<file path="src/rtl/osc_pkg.sv">
// Shared oscilloscope definitions: DIP-switch mode codes, capture state codes
// and the default sample width used across the acquisition path.
package osc_pkg;

  localparam int unsigned DATA_W_DFLT = 8;

  localparam logic [1:0] MODE_STOP   = 2'b00;
  localparam logic [1:0] MODE_AUTO   = 2'b01;
  localparam logic [1:0] MODE_NORMAL = 2'b10;
  localparam logic [1:0] MODE_SINGLE = 2'b11;

  localparam logic [2:0] S_IDLE      = 3'd0;
  localparam logic [2:0] S_PRE_FILL  = 3'd1;
  localparam logic [2:0] S_WAIT_TRIG = 3'd2;
  localparam logic [2:0] S_POST_FILL = 3'd3;
  localparam logic [2:0] S_HOLD      = 3'd4;

endpackage

</file>
<file path="src/rtl/capture_sequencer_if.sv">
// Capture RAM write port: the sequencer drives it (master), the RAM consumes it (slave).
interface capture_sequencer_if #(
  parameter int unsigned DATA_W = 8,
  parameter int unsigned ADDR_W = 10
);

  logic              wr_en;
  logic [ADDR_W-1:0] wr_addr;
  logic [DATA_W-1:0] wr_data;

  modport master (output wr_en, wr_addr, wr_data);
  modport slave  (input  wr_en, wr_addr, wr_data);

endinterface

</file>
<file path="src/rtl/trigger_detect.sv">
// Edge trigger compare against the previous valid sample; trig_hit is asserted in
// the cycle the qualifying sample is presented, so it commits on the same edge as its write.
module trigger_detect #(
  parameter int unsigned DATA_W = 8
) (
  input  logic              clk,
  input  logic              rst_n,
  input  logic              sample_valid,
  input  logic [DATA_W-1:0] sample_data,
  input  logic [DATA_W-1:0] trig_level,
  input  logic              trig_rising,
  output logic              trig_hit
);

  logic [DATA_W-1:0] prev;

  always_comb begin
    trig_hit = 1'b0;
    if (sample_valid) begin
      if (trig_rising) begin
        trig_hit = (prev < trig_level) && (sample_data >= trig_level);
      end else begin
        trig_hit = (prev > trig_level) && (sample_data <= trig_level);
      end
    end
  end

  // prev tracks every valid sample, so the first compare after arming sees real history
  always_ff @(posedge clk or negedge rst_n) begin
    if (!rst_n) begin
      prev <= '0;
    end else if (sample_valid) begin
      prev <= sample_data;
    end
  end

endmodule

</file>
<file path="src/rtl/capture_sequencer.sv">
// Scope acquisition controller: pre-trigger fill, trigger search, post-trigger fill
// and frame hold over a circular capture RAM, driven by the DIP-switch mode.
module capture_sequencer
  import osc_pkg::*;
#(
  parameter int unsigned DATA_W       = DATA_W_DFLT,
  parameter int unsigned ADDR_W       = 10,
  parameter int unsigned PRE_TRIG     = 256,
  parameter int unsigned AUTO_TIMEOUT = 1000000
) (
  input  logic                clk,
  input  logic                rst_n,
  input  logic [1:0]          mode,
  input  logic                sample_valid,
  input  logic [DATA_W-1:0]   sample_data,
  input  logic [DATA_W-1:0]   trig_level,
  input  logic                trig_rising,
  input  logic                disp_done,
  capture_sequencer_if.master ram,
  output logic                frame_ready,
  output logic [ADDR_W-1:0]   frame_start_addr,
  output logic                triggered,
  output logic                auto_fired,
  output logic [2:0]          state_dbg
);

  localparam int unsigned DEPTH  = 1 << ADDR_W;
  localparam int unsigned POST_N = DEPTH - PRE_TRIG - 1;
  localparam int unsigned TMO_W  = (AUTO_TIMEOUT > 1) ? $clog2(AUTO_TIMEOUT) : 1;

  localparam logic [ADDR_W-1:0] PRE_OFS   = ADDR_W'(PRE_TRIG);
  localparam logic [ADDR_W-1:0] PRE_LAST  = ADDR_W'(PRE_TRIG - 1);
  localparam logic [ADDR_W-1:0] POST_LAST = ADDR_W'((POST_N == 0) ? 0 : POST_N - 1);
  localparam logic [TMO_W-1:0]  TMO_LAST  = TMO_W'(AUTO_TIMEOUT - 1);

  logic [2:0]        state;
  logic [1:0]        mode_q;
  logic [ADDR_W-1:0] ptr;
  logic [ADDR_W-1:0] cnt;
  logic [TMO_W-1:0]  tmo;
  logic [ADDR_W-1:0] trig_addr;
  logic              wr_en_q;
  logic [ADDR_W-1:0] wr_addr_q;
  logic [DATA_W-1:0] wr_data_q;

  logic trig_hit;
  logic writing;
  logic timed_out;
  logic fire;
  logic rearm_ok;

  trigger_detect #(
    .DATA_W (DATA_W)
  ) u_trig (
    .clk          (clk),
    .rst_n        (rst_n),
    .sample_valid (sample_valid),
    .sample_data  (sample_data),
    .trig_level   (trig_level),
    .trig_rising  (trig_rising),
    .trig_hit     (trig_hit)
  );

  always_comb begin
    writing   = 1'b0;
    timed_out = 1'b0;
    fire      = 1'b0;
    rearm_ok  = 1'b0;
    if (sample_valid &&
        (state == S_PRE_FILL || state == S_WAIT_TRIG || state == S_POST_FILL)) begin
      writing = 1'b1;
    end
    if (mode_q == MODE_AUTO && tmo == TMO_LAST) begin
      timed_out = 1'b1;
    end
    if (writing && state == S_WAIT_TRIG && (trig_hit || timed_out)) begin
      fire = 1'b1;
    end
    if (mode_q == MODE_NORMAL || mode_q == MODE_AUTO) begin
      rearm_ok = 1'b1;
    end
  end

  always_ff @(posedge clk or negedge rst_n) begin
    if (!rst_n) begin
      state            <= S_IDLE;
      mode_q           <= MODE_STOP;
      ptr              <= '0;
      cnt              <= '0;
      tmo              <= '0;
      trig_addr        <= '0;
      wr_en_q          <= 1'b0;
      wr_addr_q        <= '0;
      wr_data_q        <= '0;
      frame_ready      <= 1'b0;
      frame_start_addr <= '0;
      triggered        <= 1'b0;
      auto_fired       <= 1'b0;
    end else begin
      mode_q  <= mode;
      wr_en_q <= 1'b0;
      // A mode change pre-empts every state action, including disp_done in HOLD
      if (mode != mode_q) begin
        state            <= S_IDLE;
        wr_addr_q        <= '0;
        wr_data_q        <= '0;
        frame_ready      <= 1'b0;
        frame_start_addr <= '0;
        triggered        <= 1'b0;
        auto_fired       <= 1'b0;
      end else begin
        if (writing) begin
          wr_en_q   <= 1'b1;
          wr_addr_q <= ptr;
          wr_data_q <= sample_data;
          ptr       <= ptr + 1'b1;
        end
        case (state)
          S_IDLE: begin
            ptr         <= '0;
            cnt         <= '0;
            tmo         <= '0;
            triggered   <= 1'b0;
            auto_fired  <= 1'b0;
            frame_ready <= 1'b0;
            if (mode != MODE_STOP) begin
              state <= S_PRE_FILL;
            end
          end
          S_PRE_FILL: begin
            if (writing) begin
              if (cnt == PRE_LAST) begin
                cnt   <= '0;
                tmo   <= '0;
                state <= S_WAIT_TRIG;
              end else begin
                cnt <= cnt + 1'b1;
              end
            end
          end
          S_WAIT_TRIG: begin
            if (tmo != TMO_LAST) begin
              tmo <= tmo + 1'b1;
            end
            if (fire) begin
              triggered  <= 1'b1;
              auto_fired <= !trig_hit;
              trig_addr  <= ptr;
              cnt        <= '0;
              // With PRE_TRIG = DEPTH-1 the trigger write itself completes the frame
              if (POST_N == 0) begin
                state            <= S_HOLD;
                frame_ready      <= 1'b1;
                frame_start_addr <= ptr - PRE_OFS;
              end else begin
                state <= S_POST_FILL;
              end
            end
          end
          S_POST_FILL: begin
            if (writing) begin
              if (cnt == POST_LAST) begin
                state            <= S_HOLD;
                frame_ready      <= 1'b1;
                frame_start_addr <= trig_addr - PRE_OFS;
              end else begin
                cnt <= cnt + 1'b1;
              end
            end
          end
          S_HOLD: begin
            if (disp_done && rearm_ok) begin
              frame_ready <= 1'b0;
              triggered   <= 1'b0;
              auto_fired  <= 1'b0;
              cnt         <= '0;
              state       <= S_PRE_FILL;
            end
          end
          default: begin
            state <= S_IDLE;
          end
        endcase
      end
    end
  end

  assign ram.wr_en   = wr_en_q;
  assign ram.wr_addr = wr_addr_q;
  assign ram.wr_data = wr_data_q;
  assign state_dbg   = state;

endmodule

</file>
<file path="src/flat_wrapper.sv">
// flat-port wrapper written by rule: the top's interface ports become plain ports
module capture_sequencer_flat import osc_pkg::*;
#(
  parameter int unsigned DATA_W       = DATA_W_DFLT,
  parameter int unsigned ADDR_W       = 10,
  parameter int unsigned PRE_TRIG     = 256,
  parameter int unsigned AUTO_TIMEOUT = 1000000
)
  (clk, rst_n, mode, sample_valid, sample_data, trig_level, trig_rising, disp_done, frame_ready, frame_start_addr, triggered, auto_fired, state_dbg, ram_wr_en, ram_wr_addr, ram_wr_data);
  capture_sequencer_if #(.DATA_W(DATA_W), .ADDR_W(ADDR_W)) ram_i ();
  input  logic clk;
  input  logic rst_n;
  input  logic [1:0] mode;
  input  logic sample_valid;
  input  logic [DATA_W-1:0] sample_data;
  input  logic [DATA_W-1:0] trig_level;
  input  logic trig_rising;
  input  logic disp_done;
  output logic frame_ready;
  output logic [ADDR_W-1:0] frame_start_addr;
  output logic triggered;
  output logic auto_fired;
  output logic [2:0] state_dbg;
  output wire logic [$bits(ram_i.wr_en)-1:0] ram_wr_en;
  output wire logic [$bits(ram_i.wr_addr)-1:0] ram_wr_addr;
  output wire logic [$bits(ram_i.wr_data)-1:0] ram_wr_data;
  assign ram_wr_en = ram_i.wr_en;
  assign ram_wr_addr = ram_i.wr_addr;
  assign ram_wr_data = ram_i.wr_data;
  capture_sequencer #(.DATA_W(DATA_W), .ADDR_W(ADDR_W), .PRE_TRIG(PRE_TRIG), .AUTO_TIMEOUT(AUTO_TIMEOUT)) u_core (.clk(clk), .rst_n(rst_n), .mode(mode), .sample_valid(sample_valid), .sample_data(sample_data), .trig_level(trig_level), .trig_rising(trig_rising), .disp_done(disp_done), .ram(ram_i), .frame_ready(frame_ready), .frame_start_addr(frame_start_addr), .triggered(triggered), .auto_fired(auto_fired), .state_dbg(state_dbg));
endmodule
</file>
<file path="config.mk">
export PLATFORM = ihp-sg13g2
export DESIGN_NAME = capture_sequencer_flat
export DESIGN_NICKNAME = d
export VERILOG_FILES = /design/src/rtl/osc_pkg.sv /design/src/rtl/capture_sequencer_if.sv /design/src/rtl/trigger_detect.sv /design/src/rtl/capture_sequencer.sv /design/src/flat_wrapper.sv
export SDC_FILE = /design/constraint.sdc
export NUM_CORES = 1
export LEC_CHECK = 0
export BUFFER_PORTS_ARGS = -buffer_cell sg13g2_buf_2
export CORE_MARGIN = 24
export CORE_UTILIZATION = 54
export CTS_BUF_LIST = sg13g2_buf_8
export CTS_CLUSTER_DIAMETER = 30
export DETAILED_ROUTE_END_ITERATION = 7
export HOLD_SLACK_MARGIN = 0.05
export PLACE_DENSITY = 0.79
export SLEW_MARGIN = 10
export SYNTH_ARGS = -nofsm -noshare
export SYNTH_HDL_FRONTEND = slang
export SYNTH_HIERARCHICAL = 1
export SYNTH_SLANG_ARGS = --single-unit
export TNS_END_PERCENT = 50
</file>
<file path="constraint.sdc">
create_clock -name clk -period 1.75 [get_ports clk]
set_clock_uncertainty 0.05 [all_clocks]
set_input_delay 0.175 -clock clk [delete_from_list [all_inputs] [get_ports clk]]
set_output_delay 0.175 -clock clk [all_outputs]
set_load 0.02 [all_outputs]
</file>
# Word-level counts from Yosys, hierarchy flattened
# Index checks and enable logic that the tools add are counted.
# word_totals
output_inout_bits,35
latchBits,0
rom_bits,0
n_memories,0
mem_bits_rw,0
elab_cells,127
inputBits,23
register_bits,95
# op_classes
reduce_logical,30
n_mux,49
addsub,4
shift,0
magnitude_cmp,4
mul,0
n_eq_ne,25
n_bitwise,1
div,0
# op_table
op,count
2-to-1 mux 10 bit,14
2-to-1 mux 20 bit,3
one-hot mux 20 bit (3 select lines),1
one-hot mux 10 bit (5 select lines),1
2-to-1 mux 3 bit,8
"adder 10 x 1 -> 10 bit, second input constant",2
"adder 20 x 1 -> 20 bit, second input constant",1
"== test 20 bit, second input constant",1
"inequality test 20 bit, second input constant",1
2-to-1 mux 1 bit,16
2-to-1 mux 8 bit,2
one-hot mux 3 bit (5 select lines),1
AND reduction 7 bit,2
"== test 10 bit, second input constant",1
"== test 10 x 8 -> 1 bit, second input constant",1
nonzero test 2 bit,5
"subtractor 10 x 9 -> 10 bit, second input constant",1
"inequality test 3 x 2 -> 1 bit, second input constant",3
one-hot mux 1 bit (3 select lines),3
AND reduction 3 bit,3
greater-or-equal comparator 8 bit,1
greater-than comparator 8 bit,1
<= comparator 8 bit,1
less-than comparator 8 bit,1
21 further kinds,39

# Depth between registers and ports, before layout
# Gate-level depths: netlist (run 1).
# logic_depth
ltp_word,11
mapped_depth,13

# Modules after synthesis
# Netlist (run 1), hierarchy kept.
# by_module_without_submodules
module,n_inst,seq_area_each_um2,area_each_um2,cells_per_inst
capture_sequencer,1,4262.0,8141.1,501
trigger_detect,1,391.9,1337.2,96

# Worst setup path before layout (run 1)
# No wires, ideal clock.
# synth_path
path_kind,input to register
from,input trig_level[3]
to,register u_core.cnt[6]
stages,13
t_arrival_ps,1703
t_required_ps,1583
setup_slack_ps,-119
n_path_buf,1
cell_sequence,xor2_1 nor3_1 a221oi_1 a21oi_1 or4_1 a21oi_1 mux2_1 nand2_1 nor2b_1 a221oi_1 and2_1 buf_8 a21o_1
# synth_between
elab_chain_len,9
# synth_rtl
item,line,source
from (decl),flat_wrapper.sv:16,input logic [DATA_W-1:0] trig_level;
"greater-than comparator 8 bit, or another cell as far along",trigger_detect.sv:23,trig_hit = (prev > trig_level) && (sample_data <= trig_level);
"logical AND 1 bit, on equally long branches","trigger_detect.sv:23, trigger_detect.sv:21",
2-to-1 mux 1 bit *,trigger_detect.sv:20,if (trig_rising) begin
2-to-1 mux 1 bit *,trigger_detect.sv:19,if (sample_valid) begin
via u_core.trig_hit,capture_sequencer.sv:46,logic trig_hit;
logical OR 1 bit *,capture_sequencer.sv:76,if (writing && state == S_WAIT_TRIG && (trig_hit || timed_out)) begin
logical AND 1 bit *,capture_sequencer.sv:76,
2-to-1 mux 1 bit *,capture_sequencer.sv:76,
inequality test 2 x 1 -> 1 bit (no line) *,--,
AND reduction 7 bit (no line) *,--,
to (signal assigned),capture_sequencer.sv:137,cnt <= cnt + 1'b1;
to (signal assigned),capture_sequencer.sv:167,cnt <= cnt + 1'b1;
to (decl),capture_sequencer.sv:39,logic [ADDR_W-1:0] cnt;
# The timed path passes the listed nets; every way through them passes the cells marked *.
# A chain may end at the register's enable or synchronous reset.

# Worst setup path in the final report (run 1)
# layout_path
from,input trig_level[3]
to,register u_core.cnt[9]
# The elaborated chain is that of the path after synthesis.

==> results of run 1 <==
cell type report:
| class | instances | area, µm² |
|---|---|---|
| fillers | 844 | 5930 |
| clock buffers | 17 | 401 |
| multi-input cells | 433 | 4390 |
| flip-flops and latches | 95 | 4660 |
| clock inverters | 1 | 5.44 |
| inverters | 37 | 201 |
| repair buffers | 175 | 1440 |
per-layer routing:
metal | wire [µm] | global-route usage | share of wire | vias up
Metal1 | - | - | - | 2437
Metal2 | 9820 | 0.201 | 0.55 | 2192
Metal3 | 7350 | 0.112 | 0.41 | 140
Metal4 | 696 | 0.000814 | 0.039 | 5
Metal5 | 43 | 0 | 0.0024 | -
how the worst min path moves through the flow:
stage / end / slack [ns] / cells after the start
2_1_floorplan: u_core/mode_q[0]$_DFF_PN0_ / 0.16 / 0
3_3_place_gp: u_core/frame_start_addr[2]$_DFFE_PN0P_ / 0.23 / 2
3_5_place_dp: u_core/frame_start_addr[1]$_DFFE_PN0P_ / 0.24 / 2
4_1_cts: u_core/ram.wr_data[6]$_DFFE_PN0P_ / 0.14 / 4
5_1_grt: u_core/ram.wr_data[7]$_DFFE_PN0P_ / 0.15 / 4
6_report: u_core/ram.wr_data[6]$_DFFE_PN0P_ / 0.16 / 4
kinds of logic after synthesis:
group                  Yosys count  share of synthesized area
AO/OA/AOI/OAI                  112                      0.117
XOR/XNOR                        21                     0.0322
buffers and inverters           69                     0.0507
flip-flops                      95                      0.491
multiplexers                    27                     0.0517
AND/OR/NAND/NOR                273                      0.257
where the power goes:
group	total (mW)	internal (mW)	switching (mW)
registers	3.05	3.01	0.0376
clock network	1.22	0.709	0.513
logic	0.457	0.183	0.274
sequential cells by signal (all words and copies together) (netlist names), 2 cells and up:
name	cells
u_core/ptr	10
u_core/frame_start_addr	10
u_core/tmo	20
u_core/ram.wr_addr	10
u_core/ram.wr_data	8
u_core/mode_q	2
u_core/cnt	10
u_core/state_dbg	3
u_core/trig_addr	10
u_core/u_trig/prev	8
timing repair:
item,in CTS,in global routing
gates resized for setup,8,7
endpoints found under the hold margin,2,0
pin swaps,10,6
setup endpoints to repair,19,33
hold buffers,2,0
setup buffers,4,2
metrics by stage:
step | setup slack (ns) | TNS [ns] | area (µm²) | power (mW) | cells
detailed placement | -0.446 | -7.68 | 10600 | 3.51 | 732
CTS | -0.0943 | -0.955 | 11000 | 4.75 | 756
floorplan | -0.119 | -1.08 | 9480 | 3.32 | 597
global route | -0.256 | -4.24 | 11100 | 4.88 | 758
finish | -0.0865 | -0.823 | 11100 | 4.73 | 758
global placement | -0.296 | -4.95 | 10600 | 3.50 | 732
placed cells by master, fill, tap and decap left out, types with 8 or more instances in the layout:
cell and n:
buf_1 107, nand2b_1 25, nand3b_1 8, xnor2_1 12
buf_8 19, nor2_1 39, nand2_1 81, nor2b_1 13
nand4_1 18, buf_2 63, xor2_1 9, and2_1 10
nand3_1 29, nor3_1 15, inv_1 38, a21oi_1 41
dfrbpq_1 94, a21o_1 11, mux2_1 27, o21ai_1 44
a21oi_2 9
critical path: cells and delay by family:
family	cells	cell delay (ns)
muxes	1	0.13
and+or+nand+nor	4	0.42
AOI/OAI and AO/OA	6	0.77
xor gates and xnor gates	1	0.13
buffers and inverters	2	0.26
==> impl_metrics.json, run 1 <==
{
  "status": "finished, violations left",
  "failed_checks": "max-fanout violations, negative setup slack",
  "worstSetupStartpoint": "trig_level[3]",
  "pin_count": 58,
  "drv_fanout": 1,
  "yosysWarningCount": 5,
  "cts.sinks": 95,
  "routabilityCongestion": 0.506,
  "slowest_delay_ns": 0.22,
  "worstPathRequired_ns": 1.81,
  "yosysMostFrequentCell": "dfrbpq_1",
  "setup_violations": 18,
  "numPortBuffers": 57,
  "fp.dieW_um": 180,
  "cts_buffer_depth": 2,
  "drive_gt1_frac": 0.139,
  "rsz0062_at_grt": "true",
  "fin_crit_ns": 1.84,
  "vias": 4774,
  "ant_nets": 0,
  "clk_pin_slew_ns": 0.03,
  "ff2ff_path_depth": 13,
  "synth_seq_area_share": 0.491,
  "antenna_cells": 0,
  "die_height_um": 180,
  "grt_max_degree": 17,
  "numCtsBuffers": 17,
  "netlist-cell-type-count": 33,
  "nWellTaps": 0,
  "cp-start-kind": "input port",
  "leakage_nw": 431,
  "start_util": 0.557,
  "worstSetupPathType": "input port to register",
  "ys_ff_latch": 95,
  "grt_pass1_wl_mm": 29.8,
  "maxSlewHeadroom": 0.871,
  "synth_area_leaders": "dfrbpq_1 49%, nand2_1 6.4%, mux2_1 5.2%",
  "whs_ns": 0.158,
  "r2r_slack_ns": -0.08,
  "endpoint_kind": "register",
  "yosysTopAreaCell": "dfrbpq_1",
  "critPathSlowestCell": "a221oi_1",
  "rows": 34,
  "synth_area_um2": 9480,
  "hold_path_startpoint": "sample_data[6]",
  "finish.utilization": 0.652,
  "crit_fanout": 6,
  "grt_overflow": 0,
  "drt-pass1-iter-count": 4,
  "ys_dominant_reg_cell": "dfrbpq_1",
  "cap_violations": 0,
  "cts_tree": "built",
  "drt_iter0_markers": 310,
  "timing.rr.end": "u_core/cnt[9]$_DFFE_PN0P_",
  "tightest_slew_ns": 0.322,
  "vias_per_cell": 6.30,
  "core_area_um2": 17000,
  "syn_nets": 620,
  "min_period_over_period": 1.05,
  "final_hold_viol_count": 0,
  "wl_per_cell_um": 23.6,
  "synth_top_area_frac": 0.491,
  "cp.arrival_ns": 1.90,
  "peakVddDrop_uv": 5420,
  "fmax_mhz": 545,
  "clk_latency_ns": 0.23,
  "cts_root_buf": "buf_8",
  "area_growth_pct": 17.1,
  "power_density_nw_per_um2": 426,
  "grt.total_usage": 0.0758,
  "worst_slack_ns": -0.0865,
  "syn_area_per_cell_um2": 15.9,
  "dp_hpwl_mm": 14.3,
  "antenna_found_initial": 0,
  "grt_pass1_vias": 4850,
  "drv_slew": 0,
  "cts_max_level": 4,
  "reg2reg_from": "u_core/u_trig/prev[1]$_DFFE_PN0P_",
  "die_area_um2": 32600,
  "crit_chain": "buf_2 > xor2_1 > nor3_2 > a221oi_1 > a21oi_1 > or4_1 > a21oi_2 > mux2_1 > nand2_2 > nor2b_2 > a221oi_1 > buf_2 > a21oi_2 > a21o_1",
  "synthTopCellsByCount": "95 x dfrbpq_1, 83 x nand2_1, 45 x a21oi_1",
  "syn-instance-count": 597,
  "route.detailed.drc": 0,
  "hp-class": "input port to register",
  "nets": 782,
  "wl_mm": 17.9,
  "cp-endpoint": "u_core/cnt[9]$_DFFE_PN0P_"
}
Note: power is estimated with default switching activity, not from simulation.
==> inputs of run 2 (changes only) <==
--- a/config.mk
+++ b/config.mk
@@ -5,14 +5,14 @@
 export SDC_FILE = /design/constraint.sdc
 export NUM_CORES = 1
 export LEC_CHECK = 0
+export ABC_AREA = 1
 export BUFFER_PORTS_ARGS = -buffer_cell sg13g2_buf_2
-export CORE_MARGIN = 24
-export CORE_UTILIZATION = 54
+export CORE_MARGIN = 20
+export CORE_UTILIZATION = 30
 export CTS_BUF_LIST = sg13g2_buf_8
 export CTS_CLUSTER_DIAMETER = 30
 export DETAILED_ROUTE_END_ITERATION = 7
 export HOLD_SLACK_MARGIN = 0.05
-export PLACE_DENSITY = 0.79
 export SLEW_MARGIN = 10
 export SYNTH_ARGS = -nofsm -noshare
 export SYNTH_HDL_FRONTEND = slang
==> impl_metrics.json, run 2 <==
{
  "worstPathRequired_ns": 1.80,
  "critical-path-top-delay-family": "simple AND/OR/NAND/NOR gates",
  "tightest_slew_ns": 0.246,
  "synth_area_leaders": "dfrbpq_1 53%, nand2_1 8.0%, o21ai_1 7.1%",
  "critPathSlowestCell": "dfrbpq_2",
  "cts_buffer_depth": 2,
  "min_period_over_period": 0.954,
  "syn-instance-count": 603,
  "core_area_um2": 28400,
  "largest-register": "u_core/tmo",
  "worstSetupPathType": "register to register",
  "final_common_cell": "dfrbpq_1",
  "status": "finished, violations left",
  "crit_fanout": 4,
  "antenna_cells": 0,
  "synth_top_area_frac": 0.530,
  "numPortBuffers": 57,
  "start_util": 0.309,
  "worstSetupStartpoint": "u_core/u_trig/prev[6]$_DFFE_PN0P_",
  "place_ws_ns": 0.000396,
  "rows": 44,
  "cts_tree": "built",
  "routabilityCongestion": 0.500,
  "numCtsBuffers": 17,
  "crit_chain": "xnor2_1 > nand3_1 > nor3_2 > nor2b_2 > nor2_2 > nor2_2 > nand2_2 > a21oi_2 > o21ai_1 > buf_1 > nand2_2 > nand3_1 > o21ai_1",
  "fin_crit_ns": 1.67,
  "cts_root_buf": "buf_8",
  "pin_count": 58,
  "setup_violations": 0,
  "fp.dieW_um": 211,
  "yosysMostFrequentCell": "nand2_1",
  "dp_hpwl_mm": 12.8,
  "route.detailed.drc": 0,
  "syn_nets": 626,
  "slowest_delay_ns": 0.19,
  "maxSlewHeadroom": 0.902,
  "synth_seq_area_share": 0.530,
  "drv_fanout": 1,
  "cp.arrival_ns": 1.72,
  "ant_nets": 0,
  "cts_max_level": 4,
  "drt-pass1-iter-count": 4,
  "grt_pass1_vias": 4220,
  "antenna_found_initial": 0,
  "clk_latency_ns": 0.24,
  "ys_ff_latch": 95,
  "largest_reg_flops": 20,
  "failed_checks": "max-fanout violations",
  "nWellTaps": 0,
  "cap_violations": 0,
  "final_cell_mix": "94 x dfrbpq_1, 91 x inv_1, 87 x nand2_1",
  "grt.total_usage": 0.0518,
  "synthTopCellsByCount": "97 x nand2_1, 95 x dfrbpq_1, 91 x inv_1",
  "grt_overflow": 0,
  "drv_slew": 0,
  "rsz0062_at_grt": "true",
  "wl_per_cell_um": 22.7,
  "final_hold_viol_count": 0,
  "clk_pin_slew_ns": 0.03,
  "peakVddDrop_uv": 9470,
  "leakage_nw": 1170,
  "cts.sinks": 95,
  "die_area_um2": 44600,
  "area_growth_pct": 17.7,
  "synth_area_um2": 8780,
  "wl_mm": 16.6,
  "drive_gt1_frac": 0.183,
  "ys_dominant_reg_cell": "dfrbpq_1",
  "yosysWarningCount": 5,
  "syn_area_per_cell_um2": 14.6,
  "netlist-cell-type-count": 31,
  "power.total_mw": 4.86,
  "yosysTopAreaCell": "dfrbpq_1",
  "hp-class": "input port to register",
  "grt_max_degree": 17,
  "grt_pass1_wl_mm": 26.3,
  "hold_path_startpoint": "sample_data[1]",
  "vias_per_cell": 5.65,
  "worst-path-buf-inv": 1,
  "reg2reg_from": "u_core/u_trig/prev[6]$_DFFE_PN0P_",
  "nets": 756,
  "fmax_mhz": 599,
  "endpoint_kind": "register",
  "die_height_um": 211,
  "drt_iter0_markers": 178,
  "power_density_nw_per_um2": 471,
  "cp-start-kind": "register",
  "vias": 4135,
  "worst_slack_ns": 0.0804
}
-- run 2: cell count changes in the layout (fill, tap and decap cells not counted), moves of 9 or more --
cell,previous run,this run
nand2b_1,25,9
nand2_2,2,21
mux2_1,27,1
inv_1,38,91
buf_1,107,49
o21ai_1,44,69
nand4_1,18,5
a21oi_1,41,20
a21o_1,11,2
nor3_1,15,31
nor2_1,39,68
-- run 2: layout make-up --
cell class              count  area, µm²
fillers                  1843      18100
flip-flops and latches     95       4660
multi-input cells         398       3540
repair buffers            123       1180
inverters                  98        555
clock buffers              17        401
clock inverters             1       5.44
-- run 2: through the flow --
stage	cell area [µm²]	TNS, ns	util	std cells	hold slack (ns)
6_report	10300	0	0.364	732	0.0724
5_1_grt	10300	-0.714	0.364	732	0.0504
4_1_cts	10200	0	0.358	727	0.0509
3_5_place_dp	9650	0	0.339	702	0.233
3_3_place_gp	9650	0	0.339	702	0.228
2_1_floorplan	8780	0	-	603	0.157
-- run 2: path summary, 6_finish.rpt --
check,to,slack (ns),cells after the start
min in group asynchronous,u_core/tmo[2]$_DFFE_PN0P_,0.11,1
max in group asynchronous,u_core/cnt[9]$_DFFE_PN0P_,1.02,3
max,u_core/state_dbg[0]$_DFFE_PN0P_,0.08,13
min,u_core/u_trig/prev[1]$_DFFE_PN0P_,0.07,3
min reg2reg,u_core/trig_addr[5]$_DFFE_PN0P_,0.24,2
max reg2reg,u_core/state_dbg[0]$_DFFE_PN0P_,0.08,13
-- run 2: repair_timing --
item                                    CTS  global route
gates resized for setup                   0            24
hold endpoints to repair                  6             1
setup buffers                             0             4
hold buffers                              7             1
endpoints found under the setup margin    0            34
-- run 2: kinds of logic after synthesis --
kind of cell              synth area share
buffers and inverters               0.0738
DFF                                  0.530
AOI/OAI and AO/OA                    0.100
xor gates and xnor gates           0.00992
and+or+nand+nor                      0.284
muxes                              0.00207
-- run 2: worst reg2reg max path: cells and delay by family, from the launching register on --
kind	cells	stage delay, ns
and+or+nand+nor	8	0.78
AOI/OAI and AO/OA	3	0.32
buffers and inverters	1	0.10
DFF	1	0.19
xor gates and xnor gates	1	0.09
-- run 2: layer usage --
metal | global-route usage | wire [µm] | up-vias
Metal5 | 0 | 0 | -
Metal4 | 0 | 160 | 0
Metal3 | 0.0833 | 7200 | 39
Metal2 | 0.129 | 9250 | 1823
Metal1 | - | - | 2273
-- run 2: report_power, final --
group | switching (mW) | total (mW) | internal, mW
clock | 0.538 | 1.25 | 0.709
sequential | 0.0560 | 3.13 | 3.07
combinational | 0.306 | 0.485 | 0.178
